<file path="src/rtl/soda_pkg.sv">
// Shared definitions for the soda machine datapath slice.
// Holds the value/count widths, default timing parameters and the
// state enums used by the debouncer and the init sequencer.
package soda_pkg;

  localparam int VAL_W = 8;
  localparam int CNT_W = 4;

  localparam int DEBOUNCE_CYCLES_DEF = 4;
  localparam int INIT_CYCLES_DEF     = 8;

  typedef enum logic [1:0] {
    IDLE,
    WAIT_HI,
    HIGH,
    WAIT_LO
  } deb_state_e;

  typedef enum logic {
    INIT,
    READY
  } init_state_e;

endpackage

</file>
<file path="src/rtl/soda_datapath_if.sv">
// Control/status bus between soda_fsm and soda_datapath.
//   tot_clr, tot_ld, rst_counter, d : commands from the FSM
//   c, tot_lt_s, count, init_done   : status back to the FSM
// master = FSM side, slave = datapath side.
interface soda_datapath_if;
  import soda_pkg::*;

  logic             tot_clr;
  logic             tot_ld;
  logic             rst_counter;
  logic             d;
  logic             c;
  logic             tot_lt_s;
  logic [CNT_W-1:0] count;
  logic             init_done;

  modport master (
    output tot_clr, tot_ld, rst_counter, d,
    input  c, tot_lt_s, count, init_done
  );

  modport slave (
    input  tot_clr, tot_ld, rst_counter, d,
    output c, tot_lt_s, count, init_done
  );

endinterface

</file>
<file path="src/rtl/coin_debounce.sv">
// Coin sensor conditioning: a 2-flop synchronizer followed by a
// four-state debouncer. Emits a single-cycle pulse on c each time a
// coin is accepted (stable high for DEBOUNCE_CYCLES samples).
// Ports:
//   clk     : system clock, rising edge
//   rst     : asynchronous active-low reset
//   coin_in : raw, bouncy, asynchronous sensor level
//   c       : one-cycle coin-accepted pulse
module coin_debounce
  import soda_pkg::*;
#(
  parameter int DEBOUNCE_CYCLES = DEBOUNCE_CYCLES_DEF
) (
  input  logic clk,
  input  logic rst,
  input  logic coin_in,
  output logic c
);

  localparam int DW = $clog2(DEBOUNCE_CYCLES + 1);
  localparam logic [DW-1:0] LAST = DW'(DEBOUNCE_CYCLES - 1);

  logic          sync1_q, sync1_d;
  logic          sync2_q, sync2_d;
  deb_state_e    state_q, state_d;
  logic [DW-1:0] cnt_q, cnt_d;
  logic          c_q, c_d;

  // All state registers; reset wipes any partial debounce progress.
  always_ff @(posedge clk or negedge rst) begin
    if (!rst) begin
      sync1_q <= 1'b0;
      sync2_q <= 1'b0;
      state_q <= IDLE;
      cnt_q   <= '0;
      c_q     <= 1'b0;
    end else begin
      sync1_q <= sync1_d;
      sync2_q <= sync2_d;
      state_q <= state_d;
      cnt_q   <= cnt_d;
      c_q     <= c_d;
    end
  end

  // Next-state logic. The sample that moves IDLE->WAIT_HI (or HIGH->WAIT_LO)
  // already counts as the first stable sample, so the transition out of the
  // wait state happens on the DEBOUNCE_CYCLES-th consecutive sample.
  always_comb begin
    sync1_d = coin_in;
    sync2_d = sync1_q;
    state_d = state_q;
    cnt_d   = cnt_q;
    c_d     = 1'b0;
    unique case (state_q)
      IDLE: begin
        if (sync2_q) begin
          state_d = WAIT_HI;
          cnt_d   = DW'(1);
        end
      end
      WAIT_HI: begin
        if (!sync2_q) begin
          state_d = IDLE;
          cnt_d   = '0;
        end else if (cnt_q >= LAST) begin
          state_d = HIGH;
          cnt_d   = '0;
          c_d     = 1'b1;
        end else begin
          cnt_d = cnt_q + 1'b1;
        end
      end
      HIGH: begin
        if (!sync2_q) begin
          state_d = WAIT_LO;
          cnt_d   = DW'(1);
        end
      end
      WAIT_LO: begin
        if (sync2_q) begin
          state_d = HIGH;
          cnt_d   = '0;
        end else if (cnt_q >= LAST) begin
          state_d = IDLE;
          cnt_d   = '0;
        end else begin
          cnt_d = cnt_q + 1'b1;
        end
      end
      default: begin
        state_d = IDLE;
        cnt_d   = '0;
      end
    endcase
  end

  assign c = c_q;

endmodule

</file>
<file path="src/rtl/soda_datapath.sv">
// Soda machine datapath: coin conditioning, running total with
// saturation, dispense-duration counter, change computation and the
// post-reset init sequencer.
// Ports:
//   clk, rst  : system clock (rising edge), async active-low reset
//   coin_in   : raw coin sensor level
//   coin_val  : value of the coin, captured when the coin is accepted
//   s         : soda price
//   change    : change owed from the last vend
//   fsm       : control/status bus to soda_fsm (slave side)
module soda_datapath
  import soda_pkg::*;
#(
  parameter int DEBOUNCE_CYCLES = DEBOUNCE_CYCLES_DEF,
  parameter int INIT_CYCLES     = INIT_CYCLES_DEF
) (
  input  logic             clk,
  input  logic             rst,
  input  logic             coin_in,
  input  logic [VAL_W-1:0] coin_val,
  input  logic [VAL_W-1:0] s,
  output logic [VAL_W-1:0] change,
  soda_datapath_if.slave   fsm
);

  localparam int IW = $clog2(INIT_CYCLES + 1);
  localparam logic [IW-1:0] INIT_LAST = IW'(INIT_CYCLES - 1);

  init_state_e      init_q, init_d;
  logic [IW-1:0]    init_cnt_q, init_cnt_d;
  logic [VAL_W-1:0] total_q, total_d;
  logic [VAL_W-1:0] coin_q, coin_d;
  logic [VAL_W-1:0] change_q, change_d;
  logic [CNT_W-1:0] count_q, count_d;
  logic             d_q, d_d;
  logic             ready;
  logic             deb_c;
  logic [VAL_W:0]   sum;

  coin_debounce #(
    .DEBOUNCE_CYCLES(DEBOUNCE_CYCLES)
  ) u_debounce (
    .clk     (clk),
    .rst     (rst),
    .coin_in (coin_in),
    .c       (deb_c)
  );

  // Accepted-coin pulses are masked until initialization completes.
  assign ready         = (init_q == READY);
  assign fsm.init_done = ready;
  assign fsm.c         = deb_c & ready;
  assign fsm.tot_lt_s  = (total_q < s);
  assign fsm.count     = count_q;
  assign change        = change_q;
  assign sum           = {1'b0, total_q} + {1'b0, coin_q};

  // State registers for the sequencer and all datapath registers.
  always_ff @(posedge clk or negedge rst) begin
    if (!rst) begin
      init_q     <= INIT;
      init_cnt_q <= '0;
      total_q    <= '0;
      coin_q     <= '0;
      change_q   <= '0;
      count_q    <= '0;
      d_q        <= 1'b0;
    end else begin
      init_q     <= init_d;
      init_cnt_q <= init_cnt_d;
      total_q    <= total_d;
      coin_q     <= coin_d;
      change_q   <= change_d;
      count_q    <= count_d;
      d_q        <= d_d;
    end
  end

  // Init sequencer: count INIT_CYCLES clocks, then stay READY until reset.
  always_comb begin
    init_d     = init_q;
    init_cnt_d = init_cnt_q;
    if (init_q == INIT) begin
      if (init_cnt_q == INIT_LAST) begin
        init_d = READY;
      end else begin
        init_cnt_d = init_cnt_q + 1'b1;
      end
    end
  end

  // Datapath update. The coin register captures coin_val at the end of the
  // c cycle, so a tot_ld issued during that same cycle still adds the
  // previously latched coin.
  always_comb begin
    total_d  = total_q;
    count_d  = count_q;
    change_d = change_q;
    d_d      = fsm.d;
    coin_d   = fsm.c ? coin_val : coin_q;
    if (!ready) begin
      total_d  = '0;
      count_d  = '0;
      change_d = '0;
    end else begin
      if (fsm.tot_clr) begin
        total_d = '0;
      end else if (fsm.tot_ld) begin
        total_d = sum[VAL_W] ? {VAL_W{1'b1}} : sum[VAL_W-1:0];
      end

      if (fsm.rst_counter) begin
        count_d = '0;
      end else if (fsm.d && (count_q != {CNT_W{1'b1}})) begin
        count_d = count_q + 1'b1;
      end

      if (fsm.tot_clr) begin
        change_d = '0;
      end else if (fsm.d && !d_q) begin
        change_d = (total_q < s) ? '0 : (total_q - s);
      end
    end
  end

endmodule

</file>
<file path="src/flat_wrapper.sv">
// flat-port wrapper written by rule: the top's interface ports become plain ports
module soda_datapath_flat import soda_pkg::*;
#(
  parameter int DEBOUNCE_CYCLES = DEBOUNCE_CYCLES_DEF,
  parameter int INIT_CYCLES     = INIT_CYCLES_DEF
)
  (clk, rst, coin_in, coin_val, s, change, fsm_tot_clr, fsm_tot_ld, fsm_rst_counter, fsm_d, fsm_c, fsm_tot_lt_s, fsm_count, fsm_init_done);
  soda_datapath_if fsm_i ();
  input  logic clk;
  input  logic rst;
  input  logic coin_in;
  input  logic [VAL_W-1:0] coin_val;
  input  logic [VAL_W-1:0] s;
  output logic [VAL_W-1:0] change;
  input wire logic [$bits(fsm_i.tot_clr)-1:0] fsm_tot_clr;
  input wire logic [$bits(fsm_i.tot_ld)-1:0] fsm_tot_ld;
  input wire logic [$bits(fsm_i.rst_counter)-1:0] fsm_rst_counter;
  input wire logic [$bits(fsm_i.d)-1:0] fsm_d;
  output wire logic [$bits(fsm_i.c)-1:0] fsm_c;
  output wire logic [$bits(fsm_i.tot_lt_s)-1:0] fsm_tot_lt_s;
  output wire logic [$bits(fsm_i.count)-1:0] fsm_count;
  output wire logic [$bits(fsm_i.init_done)-1:0] fsm_init_done;
  assign fsm_i.tot_clr = fsm_tot_clr;
  assign fsm_i.tot_ld = fsm_tot_ld;
  assign fsm_i.rst_counter = fsm_rst_counter;
  assign fsm_i.d = fsm_d;
  assign fsm_c = fsm_i.c;
  assign fsm_tot_lt_s = fsm_i.tot_lt_s;
  assign fsm_count = fsm_i.count;
  assign fsm_init_done = fsm_i.init_done;
  soda_datapath #(.DEBOUNCE_CYCLES(DEBOUNCE_CYCLES), .INIT_CYCLES(INIT_CYCLES)) u_core (.clk(clk), .rst(rst), .coin_in(coin_in), .coin_val(coin_val), .s(s), .change(change), .fsm(fsm_i));
endmodule
</file>
<file path="config.mk">
export PLATFORM = asap7
export DESIGN_NAME = soda_datapath_flat
export DESIGN_NICKNAME = d
export VERILOG_FILES = /design/src/rtl/soda_pkg.sv /design/src/rtl/soda_datapath_if.sv /design/src/rtl/coin_debounce.sv /design/src/rtl/soda_datapath.sv /design/src/flat_wrapper.sv
export SDC_FILE = /design/constraint.sdc
export NUM_CORES = 1
export LEC_CHECK = 0
export BUFFER_PORTS_ARGS = -buffer_cell BUFx2_ASAP7_75t_R
export CORE_MARGIN = 1
export CORE_UTILIZATION = 45
export CORNER = BC
export CTS_CLUSTER_DIAMETER = 50
export CTS_CLUSTER_SIZE = 24
export DETAILED_ROUTE_END_ITERATION = 10
export PLACE_DENSITY = 0.66
export SLEW_MARGIN = 30
export SYNTH_ARGS = -nofsm -noshare
export SYNTH_HDL_FRONTEND = slang
export SYNTH_SLANG_ARGS = --single-unit
</file>
<file path="constraint.sdc">
# times in ps, capacitances in fF
create_clock -name clk -period 275 [get_ports clk]
set_clock_uncertainty 20 [all_clocks]
set_input_delay 41.25 -clock clk [delete_from_list [all_inputs] [get_ports clk]]
set_output_delay 41.25 -clock clk [all_outputs]
set_load 5 [all_outputs]
</file>
==> metrics.md, run 1 <==
| Metric | Value |
|---|---|
| Kind of critical path | `flip-flop to output pin` |
| Die Width | `11 um` |
| Mean Syn Cell Area | `0.152 um^2` |
| Sequential power share | `37.7%` |
| CTS tree | `built` |
| Critical path cell sequence | `AND2x2, FAx1, INVx1, MAJx2, MAJx2, OR3x1, AND2x2, BUFx6f` |
| WHS | `-0.350 ps` |
| CP arrival | `225 ps` |
| Tcrit/Tclk final | `104%` |
| Warning count from the yosys run | `1` |
| Final Setup Violations | `1` |
| Peak Freq | `3490 MHz` |
| Slowest-stage cell, CP | `DFFASRHQNx1` |
| Ys async rst share | `100%` |
| Number of port buffers | `37` |
| Pre-antenna DRT Iters | `2` |
| Slowest cell delay on critical path | `46 ps` |
| WL/cell | `1.41 um` |
| Area of the multi-input gates | `18.6 um^2` |
| #FFs+latches synth | `41` |
| Crit path buf inv count | `2` |
| WL M4 | `42 um` |
| Nets | `363` |
| Switching Power | `297 uW` |
| Pin count of the biggest net entering global routing | `42` |
| RSZ-0062 raised after global routing | `yes` |
| Minimum clock period after layout | `286 ps` |
| Area grow syn2layout | `22.1%` |
| Vias in the first global route | `2267` |
| Internal power | `502 uW` |
| Worst-path maximum fanout | `2` |
| Detailed placement HPWL | `446 um` |
| Final ANT Viol Nets | `0` |
| Synth Instances | `240` |
| Hold WC Path Type | `input pin to async pin` |
| Setup ws final | `-11.4 ps` |
| Fraction of layout cells with a size suffix above 1 | `39.8%` |
| Total number of vias | `2386` |
| Sequential fraction of the synthesis area | `42.6%` |
| Core area | `79.9 um^2` |
| Worst-path clk slew | `26 ps` |
| Status | `finished with violations` |
| Placed cell count | `379` |
| Global route overflow | `0` |
| M3 WL post-DR | `282 um` |
| Fillers | `459` |
| CTS Sinks | `41` |
| Worst Max-Slew Pin Slew | `138 ps` |
| Distinct cells, synth | `35` |
| Top cell type by total area after synthesis | `DFFASRHQNx1` |
| Iter 0 DRT Violations | `57` |
| CP top delay family | `adder cells` |
| Post-route DRC | `0` |
| Clk pwr share | `14.7%` |
| CTS Buf Count | `5` |
| R2R cell count | `9` |
| DRT M2 WL | `225 um` |
| Fin. max-slew vios | `0` |
| Comb power frac | `47.6%` |
| Cell Count, Final, Fillers Out | `403` |
| Worst Setup End Kind | `output pin` |
| Htree depth | `2` |
| Final Wtd Congestion | `0.517` |
| Leakage | `0.0234 uW` |
| Post-synth top area share | `42.6%` |
| Synthesized area | `36.5 um^2` |
| Final WL | `569 um` |
| Pre-CTS worst setup slack | `7.08 ps` |
| Die Ht | `11 um` |
| Max Cap Violations | `0` |
| Switching Fraction | `37.2%` |
| Reg2Reg Launch Point | `u_core.total_q[0]` |
| Gr usage total | `6.20%` |
| Pwr Density | `18000 mW/mm^2` |
| Starting Density | `45.6%` |
| FF-to-FF End | `u_core.total_q[5]` |
| Worst-Skew Late Latency | `39 ps` |
| First-pass GRT wire length | `987 um` |
| Peak supply drop | `4.05 mV` |
| Sequential cell area | `15.5 um^2` |
| Drt via density | `5.92` |
| Hold Fails Final Rpt | `2` |
| Setup crit start kind | `flip-flop` |
| Synth area leaders | `DFFASRHQNx1, XOR2x2, AO21x1` |
| I/O pin cnt | `38` |
| Relative slew slack | `56.9%` |
| Leading register cell type out of synthesis | `DFFASRHQNx1` |
| CTS root buffer | `BUFx2` |
| Failing checks | `negative hold slack, negative setup slack` |
| Max clock buf depth | `2` |
| Die area | `121 um^2` |
| FF-to-FF setup slack | `10 ps` |
| Num rows | `33` |
| N_diodes | `0` |
| Critical Path RT | `214 ps` |
how the worst max path moves through the flow:
stage	startpoint	to	slack, ps	depth (start not counted)
CTS	u_core.total_q[0]	fsm_tot_lt_s	-14	8
floorplan	u_core.total_q[0]	u_core.change[0]	18	9
global placement	u_core.total_q[0]	fsm_tot_lt_s	10	8
finish	u_core.total_q[0]	fsm_tot_lt_s	-11	8
global route	u_core.total_q[0]	fsm_tot_lt_s	-19	8
detailed placement	u_core.total_q[0]	fsm_tot_lt_s	7	8
registers in the layout, summed over array words and instances (netlist names):
signal	cells
u_core.init_cnt_q	4
u_core.u_debounce.state_q	2
u_core.d_q	1
u_core.fsm.init_done	1
u_core.fsm.count	4
u_core.coin_q	8
u_core.change	8
u_core.total_q	8
u_core.u_debounce.sync2_q	1
u_core.u_debounce.c	1
u_core.u_debounce.cnt_q	2
u_core.u_debounce.sync1_q	1
cell type report:
cell class / count / share of cell area, %
flip-flops and latches: 41 / 34.9
tie cells: 41 / 4.03
multi-input cells: 158 / 41.8
well taps: 66 / 4.33
inverters: 29 / 2.85
clock buffers: 6 / 1.34
repair buffers: 62 / 10.7
layer usage:
layer,GRT usage (%),vias to the layer above,part of all wire (%)
M7,0,-,0
M6,0,0,0
M5,2.06,0,3.2
M4,2.38,20,7.4
M3,12.5,86,50
M2,13.4,1320,40
M1,-,960,-
power by group through the flow:
| stage | Clock [uW] | Combinational (uW) | Sequential, uW |
|---|---|---|---|
| floorplan | 0 | 337 | 294 |
| global placement | 0 | 362 | 308 |
| detailed placement | 0 | 366 | 309 |
| CTS | 120 | 379 | 302 |
| global route | 125 | 397 | 307 |
| finish | 118 | 380 | 301 |
cell usage after synthesis (8+ instances only):
library cell / instances
OR3x1: 9
NOR2x1: 15
OAI22x1: 8
XOR2x2: 11
NAND2x1: 8
MAJx2: 9
DFFASRHQNx1: 41
INVx1: 29
OR2x2: 9
OA21x2: 9
XNOR2x2: 10
AO21x1: 19
cell families (layout without fill, tap and decap cells):
kind of cell / count (synthesis) / after routing / synth area share (%)
other cells: 1 / 41 / 0.120
fa+ha+maj: 11 / 11 / 4.36
simple gates: 61 / 61 / 15.2
flops: 41 / 41 / 42.6
xor+xnor: 24 / 24 / 10.7
buf+inv: 40 / 97 / 6.16
compound gates: 62 / 62 / 20.8
cells in the final DEF, fill, tap and decap left out, types with 10 or more instances in the layout:
cell type,instances
BUFx2,55
XOR2x2,11
NOR2x1,15
BUFx3,11
AO21x1,19
DFFASRHQNx1,41
INVx1,29
XNOR2x2,10
TIEHIx1,41
through the flow:
| step | cell area (um^2) | total power (uW) | util, % | TNS [ps] |
|---|---|---|---|---|
| after global routing | 44.5 | 830 | 55.7 | -19.3 |
| after detailed placement | 42.5 | 675 | 53.2 | 0 |
| after global placement | 42.5 | 670 | 53.2 | 0 |
| after floorplan | 38.2 | 632 | - | 0 |
| final | 44.5 | 799 | 55.7 | -11.4 |
| after CTS | 44.3 | 801 | 55.5 | -13.7 |
repair_timing:
action                     in CTS  in global routing
pin swaps                       5                  1
hold endpoints to repair       12                  1
setup buffers                   3                  1
hold buffers                   13                  1
gates resized for setup         3                  0
setup endpoints to repair       1                  1
Power figures use the tool's default switching activity.
==> run 2: changes to the inputs <==
--- a/config.mk
+++ b/config.mk
@@ -5,14 +5,14 @@
 export SDC_FILE = /design/constraint.sdc
 export NUM_CORES = 1
 export LEC_CHECK = 0
-export BUFFER_PORTS_ARGS = -buffer_cell BUFx2_ASAP7_75t_R
 export CORE_MARGIN = 1
 export CORE_UTILIZATION = 45
 export CORNER = BC
+export CTS_BUF_LIST = BUFx16f_ASAP7_75t_R
 export CTS_CLUSTER_DIAMETER = 50
 export CTS_CLUSTER_SIZE = 24
 export DETAILED_ROUTE_END_ITERATION = 10
-export PLACE_DENSITY = 0.66
+export DONT_BUFFER_PORTS = 1
 export SLEW_MARGIN = 30
 export SYNTH_ARGS = -nofsm -noshare
 export SYNTH_HDL_FRONTEND = slang
==> metrics.md, run 2 (same netlist as run 1, synthesis figures left out) <==
| Metric | Value |
|---|---|
| Status | `finished, final reports clean` |
| Crit path buf inv count | `1 (-1)` |
| Die Ht | `11 um (unchanged)` |
| I/O pin cnt | `38 (unchanged)` |
| Hold Fails Final Rpt | `0 (-2)` |
| Setup ws final | `3.53 ps (+14.9 ps)` |
| CTS root buffer | `BUFx16f` |
| Peak supply drop | `5.40 mV (+33%)` |
| Reg2Reg Launch Point | `u_core.total_q[1]` |
| Die Width | `11 um (unchanged)` |
| Final WL | `569 um (unchanged)` |
| Gr usage total | `6.18% (-0.020 points)` |
| FF-to-FF setup slack | `7 ps (-3 ps)` |
| Pre-CTS worst setup slack | `10.3 ps (+3.26 ps)` |
| Post-DP Area | `39.8 um^2 (-6.4%)` |
| Die area | `121 um^2 (unchanged)` |
| FF-to-FF End | `u_core.total_q[5]` |
| CTS Sinks | `41 (unchanged)` |
| Relative slew slack | `59.3% (+2.3 points)` |
| Number of port buffers | `0 (-100%)` |
| Hold WC Path Type | `input pin to flip-flop` |
| Num rows | `33 (unchanged)` |
| N_diodes | `0 (unchanged)` |
| Leakage | `0.0228 uW (-2.4%)` |
| Final TNS setup | `0 ps (+11.4 ps)` |
| Drt via density | `6.08 (+2.6%)` |
| Critical Path RT | `214 ps (about the same)` |
| CP arrival | `210 ps (-15 ps)` |
| Starting Density | `45.6% (unchanged)` |
| First-pass GRT wire length | `981 um (-0.61%)` |
| Critical path cell sequence | `AND2x2, FAx1, INVx1, MAJx2, MAJx2, OR3x1, AND2x4` |
| Crit. Startpoint | `u_core.total_q[0]` |
| Worst-path maximum fanout | `3 (+1)` |
| Crit path depth | `7 (-1)` |
| CP top delay family | `adder cells` |
| Crit-path most repeated cell | `MAJx2` |
| Worst Max-Slew Pin Slew | `130 ps (-7.45 ps)` |
| Worst Setup EP | `fsm_tot_lt_s` |
| Tcrit/Tclk final | `98.7% (-5.4 points)` |
| Minimum clock period after layout | `271 ps (-14.9 ps)` |
| M3 WL post-DR | `277 um (-1.8%)` |
| DRT M2 WL | `230 um (+2.2%)` |
| CTS tree | `built` |
| WL M4 | `39 um (-7.1%)` |
| Nets | `329 (-9.4%)` |
| CTS Buf Count | `5 (unchanged)` |
| Fraction of layout cells with a size suffix above 1 | `33.2% (-6.5 points)` |
| Iter 0 DRT Violations | `21 (-63%)` |
| Detailed placement HPWL | `432 um (-3.2%)` |
| R2R cell count | `9 (unchanged)` |
| Pin count of the biggest net entering global routing | `42 (unchanged)` |
| Setup crit start kind | `flip-flop` |
| Pwr Density | `21500 mW/mm^2 (+20%)` |
| Kind of critical path | `flip-flop to output pin` |
| Commonest non-fill, non-tap cells in the layout | `DFFASRHQNx1, TIEHIx1, INVx1` |
| Pre-antenna DRT Iters | `3 (+1)` |
| Vias in the first global route | `2223 (-1.9%)` |
| WL/cell | `1.54 um (+8.9%)` |
| Worst-path clk slew | `9 ps (-17 ps)` |
| Design Area, Final | `43.2 um^2 (-3.0%)` |
| Final Wtd Congestion | `0.500 (-3.2%)` |
| Global route overflow | `0 (unchanged)` |
| Max clock buf depth | `2 (unchanged)` |
| Max Cap Violations | `0 (unchanged)` |
| Htree depth | `2 (unchanged)` |
| Peak Freq | `3680 MHz (+5.5%)` |
| Fin. max-slew vios | `0 (unchanged)` |
| RSZ-0062 raised after global routing | `yes` |
| Final Setup Violations | `0 (-1)` |
| Total number of vias | `2248 (-5.8%)` |
| Post-route DRC | `0 (unchanged)` |
| Worst Setup End Kind | `output pin` |
| Core area | `79.9 um^2 (unchanged)` |
| Final ANT Viol Nets | `0 (unchanged)` |
| Worst-Skew Late Latency | `32 ps (-7 ps)` |
| Area grow syn2layout | `18.4%` |
| Slowest-stage cell, CP | `DFFASRHQNx1` |
| Slowest cell delay on critical path | `41 ps (-4 ps)` |
## run 2: worst min-delay path by stage
stage                startpoint  slack [ps]  cells after the start                   to
global placement            rst           5                      0  u_core.fsm.count[1]
global route        coin_val[1]        0.05                      2     u_core.coin_q[1]
finish              fsm_tot_clr           1                      2    u_core.total_q[5]
CTS                 fsm_tot_clr           1                      2    u_core.total_q[5]
detailed placement          rst           5                      0  u_core.fsm.count[1]
floorplan                   rst           4                      0     u_core.change[0]
## run 2: report_power, final
part           total [uW]  internal [uW]  switching, uW
sequential            303            233           70.3
combinational         365            212            153
clock                 260            169           91.2
total                 928            613            314
## run 2: stage by stage
step / std cells / hold slack [ps] / util [%] / total power (uW)
floorplan: 280 / 4.35 / - / 632
CTS: 368 / 1.01 / 53.8 / 933
global placement: 342 / 5.14 / 49.8 / 654
global route: 370 / 0.0537 / 54.0 / 961
detailed placement: 342 / 5.17 / 49.8 / 655
finish: 370 / 1.44 / 54.0 / 928
## run 2: final cells by class
cell class,count,area [um^2]
timing repair buffer,28,2.20
inverter,29,1.27
clock buffer,5,1.60
fill,424,36.7
tap,66,1.92
multi-input combinational,158,18.7
tie,41,1.79
clock inverter,2,0.146
sequential,41,15.5
## run 2: repair_timing
item,in CTS,in global routing
pin swaps,2,6
gates resized for setup,1,0
hold buffers,17,0
endpoints found under the hold margin,58,0
setup buffers,2,2
endpoints found under the setup margin,1,2
gates cloned,0,0
## run 2: layer usage
layer | global-route usage (%) | share of wire [%] | up-vias
M7 | 0 | 0 | -
M6 | 0 | 0 | 0
M3 | 12.2 | 49 | 59
M4 | 2.21 | 6.9 | 23
M5 | 1.96 | 3.9 | 0
M1 | - | - | 893
M2 | 13.9 | 40 | 1273
